<file path="config.mk">
export PLATFORM = ihp-sg13g2
export DESIGN_NAME = memory_arbiter
export DESIGN_NICKNAME = d
export VERILOG_FILES = /design/src/rtl/caches_types_pkg.sv /design/src/rtl/cpu_types_pkg.sv /design/src/rtl/starve_counter.sv /design/src/rtl/memory_arbiter.sv
export SDC_FILE = /design/constraint.sdc
export NUM_CORES = 1
export LEC_CHECK = 0
export BUFFER_PORTS_ARGS = -buffer_cell sg13g2_buf_2
export CAP_MARGIN = 20
export CORE_ASPECT_RATIO = 0.9
export CORE_MARGIN = 20
export CORE_UTILIZATION = 25
export CTS_BUF_LIST = sg13g2_buf_4 sg13g2_buf_8
export CTS_CLUSTER_DIAMETER = 150
export CTS_CLUSTER_SIZE = 8
export DETAILED_ROUTE_END_ITERATION = 10
export PLACE_DENSITY = 0.78
export SYNTH_ARGS = -nofsm -noshare
export SYNTH_HDL_FRONTEND = slang
export SYNTH_HIERARCHICAL = 1
export SYNTH_SLANG_ARGS = --single-unit
</file>
<file path="constraint.sdc">
create_clock -name CLK -period 1.2 [get_ports CLK]
set_input_delay 0.24 -clock CLK [delete_from_list [all_inputs] [get_ports CLK]]
set_output_delay 0.24 -clock CLK [all_outputs]
set_load 0.02 [all_outputs]
</file>
<file path="src/rtl/caches_types_pkg.sv">
// Types shared by the caches and the memory arbiter.
package caches_types_pkg;
    typedef enum logic [1:0] {IDLE, IGRANT, DGRANT} arb_state_t;
    localparam int STARVE_MAX_DEFAULT = 4;
endpackage

</file>
<file path="src/rtl/cpu_types_pkg.sv">
// Core-wide word and address types shared by the cache hierarchy.
package cpu_types_pkg;
    localparam int ADDR_W = 32;
    localparam int WORD_W = 32;
    typedef logic [WORD_W-1:0] word_t;
endpackage

</file>
<file path="src/rtl/starve_counter.sv">
// Saturating up-counter with synchronous clear; counts data wins over a waiting fetch.
// Updates on the CLK edge; clear dominates increment.
module starve_counter #(
    parameter  int MAX = 4,
    localparam int W   = $clog2(MAX + 1)
) (
    input  logic         CLK,
    input  logic         RST,
    input  logic         inc,
    input  logic         clr,
    output logic [W-1:0] count
);
    always_ff @(posedge CLK) begin
        if (RST) begin
            count <= '0;
        end else if (clr) begin
            count <= '0;
        end else if (inc && (count != W'(MAX))) begin
            count <= count + W'(1);
        end
    end
endmodule

</file>
<file path="src/rtl/memory_arbiter.sv">
// Shares the single-ported RAM between icache and dcache, one access at a time, data first.
// Grant one cycle after request, wait drops on ramready; a request held by its cache stalls until served.
module memory_arbiter
    import caches_types_pkg::*;
#(
    parameter int ADDR_W     = cpu_types_pkg::ADDR_W,
    parameter int DATA_W     = cpu_types_pkg::WORD_W,
    parameter int STARVE_MAX = STARVE_MAX_DEFAULT
) (
    input  logic              CLK,
    input  logic              RST,
    input  logic              iREN,
    input  logic [ADDR_W-1:0] iaddr,
    output logic              iwait,
    output logic [DATA_W-1:0] iload,
    input  logic              dREN,
    input  logic              dWEN,
    input  logic [ADDR_W-1:0] daddr,
    input  logic [DATA_W-1:0] dstore,
    output logic              dwait,
    output logic [DATA_W-1:0] dload,
    output logic              ramREN,
    output logic              ramWEN,
    output logic [ADDR_W-1:0] ramaddr,
    output logic [DATA_W-1:0] ramstore,
    input  logic [DATA_W-1:0] ramload,
    input  logic              ramready
);
    localparam int SW = $clog2(STARVE_MAX + 1);

    arb_state_t    state, next_state;
    logic [SW-1:0] starve;
    logic          starved;
    logic          dreq;
    logic          starve_inc, starve_clr;

    assign dreq    = dREN | dWEN;
    assign starved = (starve == SW'(STARVE_MAX));

    // A data completion only counts against the fetch if the fetch was actually waiting.
    assign starve_inc = (state == DGRANT) && ramready && iREN;
    assign starve_clr = ((state == IGRANT) && ramready) || ((state == IDLE) && !iREN);

    starve_counter #(.MAX(STARVE_MAX)) u_starve (
        .CLK   (CLK),
        .RST   (RST),
        .inc   (starve_inc),
        .clr   (starve_clr),
        .count (starve)
    );

    always_ff @(posedge CLK) begin
        if (RST) begin
            state <= IDLE;
        end else begin
            state <= next_state;
        end
    end

    always_comb begin
        next_state = state;
        ramREN     = 1'b0;
        ramWEN     = 1'b0;
        ramaddr    = '0;
        ramstore   = '0;
        iwait      = 1'b1;
        dwait      = 1'b1;
        unique case (state)
            IDLE: begin
                if (dreq && (!iREN || !starved)) begin
                    next_state = DGRANT;
                end else if (iREN) begin
                    next_state = IGRANT;
                end
            end
            IGRANT: begin
                ramREN  = 1'b1;
                ramaddr = iaddr;
                iwait   = !ramready;
                if (ramready || !iREN) begin
                    next_state = IDLE;
                end
            end
            DGRANT: begin
                ramaddr = daddr;
                // A simultaneous read+write request is a write; no read is issued.
                if (dWEN) begin
                    ramWEN   = 1'b1;
                    ramstore = dstore;
                end else begin
                    ramREN = 1'b1;
                end
                dwait = !ramready;
                if (ramready || !dreq) begin
                    next_state = IDLE;
                end
            end
            default: next_state = IDLE;
        endcase
    end

    assign iload = ramload;
    assign dload = ramload;
endmodule

</file>
=== Word-level counts from Yosys, hierarchy flattened ===
Cells that the tools add are included.
Widths: inputs -> output; s select.

* Output and inout port bits: 132
* Flip-flop bits (word level): 5
* Logic and storage cells: 42

* $add $sub $neg: 1
* Reductions and logical operators: 17
* Muxes and demuxes: 14
* Bitwise logic cells: 1
* Eq/ne operators: 7

{| class="wikitable"
|+ Operator list
! kind !! count
|-
| $mux 32 || 2
|-
| $pmux 32 s2 || 1
|-
| $mux 2 || 4
|-
| $logic_and 1x1->1 || 6
|-
| $pmux 2 s3 || 1
|-
| $mux 1 || 5
|-
| $logic_not 1->1 || 4
|-
| $logic_or 1x1->1 || 4
|-
| $ne 2x1->1 const B || 2
|-
| $add 3x1->3 const B || 1
|-
| $eq 3x3->1 const B || 1
|-
| $ne 3x2->1 const B || 1
|-
| $ne 3x3->1 const B || 1
|-
| $reduce_and 3->1 || 1
|-
| $eq 2x1->1 const B || 1
|-
| $eq 2x2->1 const B || 1
|-
| $logic_not 2->1 || 1
|-
| $pmux 1 s2 || 1
|-
| $reduce_or 2->1 || 1
|-
| $or 1x1->1 || 1
|}

=== Depth between registers and ports, before layout ===
Gate-level depths: netlist of the first run.

* Depth in word-level cells: 6
* Depth in mapped cells: 7

=== Cells and area by module ===
Netlist of the first run, hierarchy kept.

{| class="wikitable"
|+ Modules (own cells, without submodules)
! module !! cells each !! times used !! sequential area each (um^2) !! area each (um^2)
|-
| memory_arbiter || 196 || 1 || 98.0 || 1,758.8
|-
| starve_counter || 15 || 1 || 147.0 || 270.3
|}

=== Worst setup path after synthesis of the first run ===
Ideal clock, no wire load.

* Path type: reg2reg
* Start point: register state[1]
* End point: register u_starve.count[2]
* Period minus slack after synthesis: 1,079 ps
* Buffers on the path: 2
* Setup time: 126 ps
* Stages on the path, launching flop included: 8
* Arrival time: 952 ps
* Setup slack: 121 ps
* Cell sequence: dfrbpq_1 nor2b_2 buf_8 buf_2 and3_1 nand3_1 xor2_1 nor3_2

* Longest elaborated chain between the ends: 4

{| class="wikitable"
|+ RTL lines
! item !! line !! source
|-
| start: declaration || memory_arbiter.sv:31 || <nowiki>arb_state_t state, next_state;</nowiki>
|-
| start signal: assignment || memory_arbiter.sv:56 || <nowiki>state <= next_state;</nowiki>
|-
| $eq 2x2->1 || memory_arbiter.sv:41 || <nowiki>assign starve_inc = (state == DGRANT) && ramready && iREN;</nowiki>
|-
| $logic_and 1x1->1 (2 in a row) || memory_arbiter.sv:41 ||
|-
| named net starve_inc || memory_arbiter.sv:35 || <nowiki>logic starve_inc, starve_clr;</nowiki>
|-
| $logic_and 1x1->1 || starve_counter.sv:18 || <nowiki>end else if (inc && (count != W'(MAX))) begin</nowiki>
|-
| end signal: assignment || starve_counter.sv:19 || <nowiki>count <= count + W'(1);</nowiki>
|-
| end: declaration || starve_counter.sv:11 || <nowiki>output logic [W-1:0] count</nowiki>
|}

The timed path passes the listed nets, and every way through them passes these cells.
A chain may end at the register's enable or synchronous reset.

=== Worst setup path in the final report of the first run ===
* Start point: register state[1]
* End point: output port ramstore[12]

* Longest elaborated chain between the ends: 2

{| class="wikitable"
|+ RTL lines
! item !! line !! source
|-
| $eq 2x2->1 || memory_arbiter.sv:68 || <nowiki>unique case (state)</nowiki>
|-
| $mux 32 || memory_arbiter.sv:68 ||
|-
| end: declaration || memory_arbiter.sv:25 || <nowiki>output logic [DATA_W-1:0] ramstore,</nowiki>
|}

No other way between the ends.

==> results of run 1 <==
-- critical path, delay by kind of cell (launching register included) --
| kind | cells | cell delay, ns |
|---|---|---|
| and+or+nand+nor | 3 | 0.38 |
| buffers and inverters | 3 | 0.26 |
| DFF | 1 | 0.18 |
-- synth_stat cells (4+ instances only) --
cell type,instances,share of area (%)
buf_8,5,5.8
a22oi_1,32,17
and2_1,33,15
buf_2,4,1.8
buf_1,67,24
nand2_1,4,1.4
dfrbpq_1,5,12
nor2_1,4,1.4
inv_1,33,8.9
nor2b_1,4,1.8
-- final timing paths --
| kind | start | endpoint | cells after the start |
|---|---|---|---|
| setup / recovery | state[1] | ramstore[12] | 6 |
| hold / removal | RST | u_starve/count[0] | 2 |
| setup reg to reg | state[1] | u_starve/count[2] | 6 |
| hold reg to reg | u_starve/count[1] | u_starve/count[1] | 2 |
-- layer usage --
metal,vias to the layer above,routed length (um)
Metal1,858,-
Metal2,738,5000
Metal3,56,4230
Metal4,0,268
Metal5,-,0
-- area by class of cell --
class | count | area, um2
clock buffers | 3 | 43.5
clock inverters | 1 | 5.44
fillers | 427 | 3560
inverters | 33 | 180
multi-input cells | 95 | 958
flip-flops and latches | 5 | 247
tie cells | 5 | 36.3
repair buffers | 195 | 2480
-- kinds of logic (layout without fill, tap and decap cells) --
family,after synthesis,after routing,synth area share (%)
AO/OA/AOI/OAI,37,37,20.0
other,2,5,0.715
buffers and inverters,109,232,40.4
flip-flops,5,5,12.1
AND/OR/NAND/NOR,56,56,25.4
XOR/XNOR,2,2,1.43
-- what timing repair did --
item / 4_1_cts / 5_1_grt
setup buffers: 1 / 5
endpoints found under the setup margin: 54 / 59
resized for setup: 24 / 42
pin swaps: 9 / 14
-- power breakdown --
part           total [mW]  switching, mW  internal [mW]
Clock               0.143         0.0492         0.0935
Sequential          0.233        0.00212          0.231
Combinational       0.543          0.225          0.318
Total               0.919          0.276          0.643
-- metrics by stage --
| step | utilization [%] | instance area (um2) | hold WS [ns] |
|---|---|---|---|
| after floorplan | - | 2050 | 0.296 |
| after global placement | 42.3 | 3180 | 0.369 |
| after detailed placement | 42.3 | 3180 | 0.364 |
| after CTS | 45.9 | 3440 | 0.240 |
| after global routing | 52.6 | 3950 | 0.250 |
| final | 52.6 | 3950 | 0.243 |
-- flip-flops by register name, indices dropped and copies added (netlist names) --
register        flops
u_starve/count      3
state               2
==> run_results.csv, run 1 <==
group,metric,value,unit
placed_design,gp_congestion,0.663,
worst_setup_path,start_kind,"register",
clock_tree,cts_hold_buf,0,
sta,rsz0062_at_grt,"yes",
grt,grt-ovfl-total,0,
power_and_ir_drop,powerDensity,233,nW/um2
hold_path,hold_path.class,"in -> reg",
clock_tree,cts_sinks,5,
clock_tree,cts_root_buffer,"buf_4",
worst_setup_path,critical-path-max-stage-delay,0.18,ns
power_and_ir_drop,vdd.ir_drop.worst,0.00399,V
routing,dr.pass1.iters,4,
grt,track_usage,6.86,%
sta,worst_pin_slew,0.154,ns
sta,setup-tns-final,-0.571,ns
routing,antenna_left,0,
worst_setup_path,cp_slowest_cell,"dfrbpq_1",
worst_setup_path,cp_common_cell,"buf_8",
sta,finClkSkew,0.00430,ns
logic_synthesis,ys_seq_area_share,12.1,%
sta,layout_min_cycle_time,1.24,ns
worst_setup_path,required,0.96,ns
worst_setup_path,r2r_slack,0.19,ns
floorplan,dieArea,16900,um2
sta,setup_viol,31,
sta,fanout_violations,0,
clock_tree,clk_latency,0.16,ns
logic_synthesis,ys_warn_count,4,
finish,antennaDiodeCount,0,
grt,grt_pass1_vias,1605,
placed_design,dpl.cell_count,327,
floorplan,core_area,7510,um2
grt,grt.metal3_usage,11.0,%
worst_setup_path,path_class,"reg -> out",
sta,fin_crit_sh,103,%
floorplan,ios,266,
clock_tree,numCtsBuffers,3,
placed_design,place_ws,0.0808,ns
placed_design,numPortBuffers,169,
placed_design,hpwl,7.99,mm
worst_setup_path,endpoint_kind,"output port",
finish,area_growth,94.5,%
sta,hold_violations,0,
finish,final_common_cell,"buf_2",
power_and_ir_drop,leakagePower,274,nW
routing,wl,9.49,mm
flow_run,maxCapViolCount,0,
sta,fmax,0.810,GHz
logic_synthesis,avgSynthCellArea,9.62,um2
logic_synthesis,syn-instance-count,211,
routing,routed_via_density,4.90,
power_and_ir_drop,design_power_total,0.919,mW
clock_tree,cts_htree_levels,1,
clock_tree,cts_tree,"built",
logic_synthesis,ys.flop_type,"dfrbpq_1",
routing,route.detailed.drc,0,
logic_synthesis,syn-cell-area,2030,um2
grt,busiest_layer,"Metal2",
worst_setup_path,crit_path_cell_trace,"nor2b_2 > and2_2 > buf_8 > buf_16 > and2_1 > buf_8",
floorplan,rows,21,
floorplan,initial_core_util,27.0,%
routing,dr.first_iter.drc_count,79,
outcome,violations,"negative setup slack",
grt,use_metal2,16.7,%
routing,vias,1652,
grt,metal4_usage,0.496,%
floorplan,die_y,125,um
finish,mostFrequentLayoutCells,"buf_2 (146), buf_8 (36), inv_1 (34)",
grt,grt_start_max_net_pins,9,
finish,stdcell_count,337,
sta,slew_headroom,93.8,%
worst_setup_path,critPathArrivalTime,1.00,ns
floorplan,taps,0,
logic_synthesis,synth_cell_types,23,
finish,fin_nets,472,
grt,antenna_found_initial,0,
logic_synthesis,ys_seq_elements,5,
sta,maxSlewViolCount,0,
clock_tree,cts_buffer_depth,2,
sta,fin_ws,-0.0353,ns
routing,wl_per_cell,28.2,um
finish,drive_above_1_share,59.1,%
floorplan,die_width,135,um
worst_setup_path,crit_fanout,8,
grt,grt_pass1_wl,12.5,mm
clock_tree,clk_pin_slew,0.03,ns
outcome,status,"finished with violations",
Note: power is estimated with default switching activity, not from simulation.
==> inputs of run 2 (changes only) <==
--- a/config.mk
+++ b/config.mk
@@ -5,7 +5,7 @@
 export SDC_FILE = /design/constraint.sdc
 export NUM_CORES = 1
 export LEC_CHECK = 0
-export BUFFER_PORTS_ARGS = -buffer_cell sg13g2_buf_2
+export BUFFER_PORTS_ARGS = -buffer_cell sg13g2_buf_4
 export CAP_MARGIN = 20
 export CORE_ASPECT_RATIO = 0.9
 export CORE_MARGIN = 20
==> run 2 against run 1 <==
  * The flow still finishes with violations (negative setup slack)
  * Routed wire length up 2.9%
  * Worst setup slack better by 0.020 ns
  * Global-route usage up 0.68 points
  * Count of clock-buffer cells in the layout unchanged
  * Sequential power about the same
  * Die area unchanged
  * Clock skew about the same
  * Worst hold slack worse by 0.017 ns
  * Cell count down 0.59%
  * Critical path depth unchanged
  * Cell area up 13%
  * Maximum frequency up 1.7%
  * Largest cell class unchanged
==> run_results.csv, run 2 (synthesized netlist as in run 1, its figures left out) <==
group,metric,value,unit
outcome,status,"finished with violations",
outcome,violations,"negative setup slack",
placed_design,dpl.cell_count,328,
sta,fmax,0.823,GHz
worst_setup_path,r2r_slack,0.18,ns
sta,fin_crit_sh,101,%
placed_design,place_ws,0.0988,ns
finish,final_common_cell,"buf_4",
sta,setup-tns-final,-0.0256,ns
floorplan,initial_core_util,27.0,%
finish,final_area,4460,um2
routing,dr.first_iter.drc_count,83,
finish,fill_cells,412,
grt,grt_start_max_net_pins,9,
clock_tree,cts_hold_buf,0,
finish,fin_nets,470,
finish,seqCellArea,245,um2
floorplan,rows,21,
worst_setup_path,crit_path_cell_trace,"nor2b_2 > and2_2 > buf_8 > buf_2 > and2_1 > buf_8",
floorplan,taps,0,
grt,grt-ovfl-total,0,
sta,hold_violations,0,
power_and_ir_drop,vdd.ir_drop.worst,0.00376,V
routing,route.detailed.drc,0,
finish,mostFrequentLayoutCells,"buf_4 (155), inv_1 (34), a22oi_1 (32)",
clock_tree,cts_root_buffer,"buf_4",
worst_setup_path,start_kind,"register",
worst_setup_path,cp_top_family,"simple AND/OR/NAND/NOR gates",
clock_tree,cts_htree_levels,1,
power_and_ir_drop,p_int,0.693,mW
worst_setup_path,crit_cells,6,
clock_tree,clk_pin_slew,0.03,ns
flow_run,maxCapViolCount,0,
sta,setup_viol,5,
worst_setup_path,reg2regPathDepth,6,
worst_setup_path,endpoint,"ramstore[2]",
placed_design,post_dp_cell_area,4080,um2
sta,rsz0062_at_grt,"yes",
finish,antennaDiodeCount,0,
sta,slew_headroom,94.1,%
power_and_ir_drop,comb_power_share,60.6,%
sta,finClkSkew,0.00425,ns
floorplan,core_area,7510,um2
worst_setup_path,critical-path-max-stage-delay,0.18,ns
floorplan,die_y,125,um
routing,routed_via_density,4.70,
floorplan,ios,266,
power_and_ir_drop,swShare,28.3,%
clock_tree,cts_sinks,5,
grt,grt_pass1_vias,1641,
finish,area_growth,120,%
worst_setup_path,cp_slowest_cell,"dfrbpq_1",
sta,fanout_violations,0,
placed_design,numPortBuffers,169,
power_and_ir_drop,sequentialPowerShare,24.1,%
worst_setup_path,rr_endpoint,"u_starve/count[2]",
worst_setup_path,path_class,"reg -> out",
floorplan,dieArea,16900,um2
finish,stdcell_count,335,
finish,top_register,"u_starve/count",
clock_tree,numCtsBuffers,3,
routing,antenna_left,0,
clock_tree,clk_latency,0.16,ns
placed_design,gp_congestion,0.643,
power_and_ir_drop,powerDensity,217,nW/um2
worst_setup_path,crit_fanout,8,
hold_path,hold_path.class,"in -> reg",
finish,largest_reg_flops,3,
finish,multi_input_area,958,um2
worst_setup_path,crit_buf_inv,3,
routing,vias,1573,
worst_setup_path,r2r-start,"state[1]",
worst_setup_path,critPathArrivalTime,0.98,ns
grt,track_usage,7.54,%
sta,worst_pin_slew,0.149,ns
routing,wl_per_cell,29.2,um
placed_design,hpwl,8.61,mm
sta,layout_min_cycle_time,1.22,ns
clock_tree,cts_buffer_depth,2,
grt,antenna_found_initial,0,
sta,holdWs,0.226,ns
routing,dr.pass1.iters,4,
worst_setup_path,required,0.96,ns
power_and_ir_drop,pwr-share-clk,15.4,%
power_and_ir_drop,leakagePower,249,nW
finish,drive_above_1_share,58.2,%
floorplan,die_width,135,um
sta,maxSlewViolCount,0,
finish,top_regs,"u_starve/count x3, state x2",
clock_tree,cts_tree,"built",
grt,grt_pass1_wl,13.5,mm
worst_setup_path,cp_common_cell,"buf_8",
sta,fin_ws,-0.0152,ns
routing,wl,9.77,mm
worst_setup_path,endpoint_kind,"output port",
power_and_ir_drop,p_sw,0.274,mW
worst_setup_path,cp-startpoint,"state[1]",
run 2: final cells by class:
cell class | count | share of cell area (%)
tie cells | 5 | 0.813
clock inverters | 1 | 0.122
multi-input cells | 95 | 21.5
repair buffers | 193 | 67.1
clock buffers | 3 | 0.976
inverters | 33 | 4.02
flip-flops and latches | 5 | 5.49
run 2: power groups by stage:
stage	sequential (mW)	combinational, mW	clock (mW)
finish	0.233	0.585	0.149
global route	0.233	0.622	0.154
CTS	0.233	0.555	0.148
detailed placement	0.235	0.530	0
global placement	0.235	0.524	0
floorplan	0.236	0.299	0
run 2: metal layers:
metal	part of all wire, %	global-route usage (%)	wire, um	up-vias
Metal2	51	17.5	4990	671
Metal5	0	0	0	-
Metal3	46	12.7	4500	49
Metal4	2.9	0.496	280	0
Metal1	-	-	-	853
run 2: worst min-delay path by stage:
stage / slack [ns] / start / cells past startpoint / endpoint
after floorplan: 0.30 / RST / 1 / u_starve/count[2]
after global placement: 0.36 / u_starve/count[2] / 2 / u_starve/count[2]
after detailed placement: 0.37 / u_starve/count[2] / 2 / u_starve/count[2]
after CTS: 0.22 / RST / 2 / u_starve/count[0]
after global routing: 0.22 / RST / 2 / u_starve/count[0]
final: 0.23 / RST / 2 / u_starve/count[2]
run 2: what timing repair did:
| action | in CTS | in global routing |
|---|---|---|
| setup buffers | 2 | 1 |
| setup endpoints to repair | 53 | 51 |
| pin swaps | 2 | 12 |
| resized for setup | 20 | 25 |
run 2: stage by stage:
step                      power, mW  utilization, %
final                         0.967            59.5
after floorplan               0.534               -
after global routing           1.01            59.5
after global placement        0.759            54.3
after CTS                     0.936            56.6
after detailed placement      0.765            54.3
==> inputs of run 3 (changes only) <==
--- a/config.mk
+++ b/config.mk
@@ -8,9 +8,7 @@
 export BUFFER_PORTS_ARGS = -buffer_cell sg13g2_buf_4
 export CAP_MARGIN = 20
 export CORE_ASPECT_RATIO = 0.9
-export CORE_MARGIN = 20
 export CORE_UTILIZATION = 25
-export CTS_BUF_LIST = sg13g2_buf_4 sg13g2_buf_8
 export CTS_CLUSTER_DIAMETER = 150
 export CTS_CLUSTER_SIZE = 8
 export DETAILED_ROUTE_END_ITERATION = 10
==> run 3 against run 2 <==
  * The flow now finishes without violations
  * Non-clock buffer count is 1 lower
  * Clock skew is 0.0035 ns lower
  * Worst hold slack better by 0.0091 ns
  * Routed wire length is 8.2% lower
  * Sequential power hardly changed
  * Cell count is 0.30% lower
  * First-iteration DRC count is 11% lower
  * Total power is 3.1% lower
  * Global-route usage is 0.13 points lower
  * Flip-flop and latch count stayed put
  * Largest cell class unchanged
  * Highest routed layer unchanged
==> run_results.csv, run 3 (synthesized netlist as in run 1, its figures left out) <==
group,metric,value,unit
clock_tree,cts_tree,"built",
routing,metal2_length,4.97,mm
sta,setup_viol,0,
power_and_ir_drop,powerDensity,213,nW/um2
routing,route.detailed.drc,0,
floorplan,taps,0,
clock_tree,numCtsBuffers,3,
floorplan,initial_core_util,25.8,%
finish,area_growth,116,%
worst_setup_path,reg2regPathDepth,6,
placed_design,numPortBuffers,169,
floorplan,ios,266,
floorplan,core_area,7860,um2
grt,antenna_found_initial,0,
finish,top_regs,"u_starve/count x3, state x2",
clock_tree,cts_buffer_depth,2,
grt,grt_start_max_net_pins,9,
sta,slew_headroom,93.8,%
worst_setup_path,rr_endpoint,"u_starve/count[2]",
worst_setup_path,endpoint_kind,"output port",
sta,fin_crit_sh,99.1,%
finish,antennaDiodeCount,0,
worst_setup_path,critPathArrivalTime,0.95,ns
finish,fin_nets,469,
worst_setup_path,r2r_slack,0.21,ns
routing,dr.first_iter.drc_count,74,
placed_design,gp_congestion,0.616,
sta,layout_min_cycle_time,1.19,ns
sta,maxSlewViolCount,0,
outcome,status,"completed",
finish,drive_above_1_share,58.1,%
placed_design,place_ws,0.0522,ns
hold_path,hold_path.class,"in -> reg",
routing,wl,8.97,mm
sta,finClkSkew,0.000734,ns
finish,top_register,"u_starve/count",
finish,final_common_cell,"buf_4",
routing,wl_per_cell,26.9,um
sta,rsz0062_at_grt,"yes",
placed_design,hpwl,8.14,mm
hold_path,hold_end,"u_starve/count[2]",
sta,fanout_violations,0,
finish,fill_cells,452,
flow_run,maxCapViolCount,0,
worst_setup_path,crit_fanout,8,
worst_setup_path,start_kind,"register",
finish,mostFrequentLayoutCells,"buf_4 (157), inv_1 (34), a22oi_1 (32)",
sta,hold_violations,0,
clock_tree,cts_sinks,5,
power_and_ir_drop,design_power_total,0.936,mW
hold_path,worstHoldPathCells,2,
clock_tree,cts_htree_levels,1,
floorplan,dieArea,15700,um2
worst_setup_path,path_class,"reg -> out",
routing,routed_via_density,4.82,
clock_tree,cts_hold_buf,0,
sta,fin_ws,0.0112,ns
finish,final_core_util,55.8,%
floorplan,rows,22,
floorplan,die_y,120,um
sta,fmax,0.841,GHz
routing,dr.pass1.iters,4,
clock_tree,cts_root_buffer,"buf_4",
routing,metal3_length,3.82,mm
sta,worst_pin_slew,0.155,ns
grt,track_usage,7.41,%
power_and_ir_drop,vdd.ir_drop.worst,0.00339,V
grt,grt_pass1_wl,12.6,mm
hold_path,worst_hold_startpoint,"RST",
finish,largest_reg_flops,3,
grt,grt_pass1_vias,1626,
floorplan,die_width,130,um
worst_setup_path,r2r-start,"state[1]",
worst_setup_path,required,0.96,ns
power_and_ir_drop,leakagePower,273,nW
routing,vias,1609,
routing,antenna_left,0,
routing,wl_metal4,186,um
clock_tree,clk_latency,0.15,ns
grt,grt-ovfl-total,0,
clock_tree,clk_pin_slew,0.03,ns
==> run 3: cell types whose count changed in the layout (fill, tap and decap cells not counted), sizes merged <==
cell / delta
buf: -1
==> run 3: power by group <==
group	internal [mW]	switching (mW)	total [mW]
registers	0.231	0.00181	0.233
clock network	0.0933	0.0415	0.135
logic	0.356	0.213	0.569
total	0.680	0.256	0.936
==> run 3: final cells by class <==
cell class                      count  area (um2)  area share, %
Tie cell                            5        36.3          0.827
Multi-Input combinational cell     95         958           21.8
Inverter                           33         180           4.10
Timing Repair Buffer              192        2920           66.5
Clock inverter                      1        5.44          0.124
Sequential cell                     5         245           5.59
Clock buffer                        3        43.5          0.993
==> run 3: routing by layer <==
metal / vias up / share of wire, % / track usage, %
Metal4: 0 / 2.1 / 0.472
Metal5: - / 0 / 0
Metal1: 855 / - / -
Metal2: 714 / 55 / 19.2
Metal3: 40 / 43 / 11.2
==> run 3: critical path, cell delays in order, from the launching register on <==
cell,delay [ns]
dfrbpq_1,0.17
buf_1,0.13
nor2b_2,0.06
buf_8,0.08
buf_2,0.10
a22oi_1,0.10
inv_1,0.06
buf_4,0.09
==> run 3: repair_timing <==
| item | CTS | global route |
|---|---|---|
| gates resized for setup | 12 | 31 |
| setup endpoints to repair | 62 | 58 |
| setup buffers | 0 | 1 |
| pin swaps | 0 | 19 |
==> run 3: per-stage QoR <==
step	hold WS, ns	area (um2)	setup TNS (ns)	cells
after floorplan	0.296	2050	0	214
after global placement	0.360	4070	0	329
after detailed placement	0.369	4070	0	329
after CTS	0.231	4140	0	333
after global routing	0.230	4390	-1.55	334
final	0.235	4390	0	334
==> run 3: how the worst max path moves through the flow <==
| stage | end | startpoint | slack, ns | depth (start not counted) |
|---|---|---|---|---|
| 2_1_floorplan | u_starve/count[2] | state[1] | 0.12 | 7 |
| 3_3_place_gp | ramstore[19] | dWEN | 0.08 | 5 |
| 3_5_place_dp | ramaddr[5] | state[1] | 0.05 | 6 |
| 4_1_cts | ramstore[12] | state[1] | 0.004 | 5 |
| 5_1_grt | ramstore[6] | state[1] | -0.05 | 5 |
| 6_report | ramaddr[23] | state[1] | 0.01 | 7 |
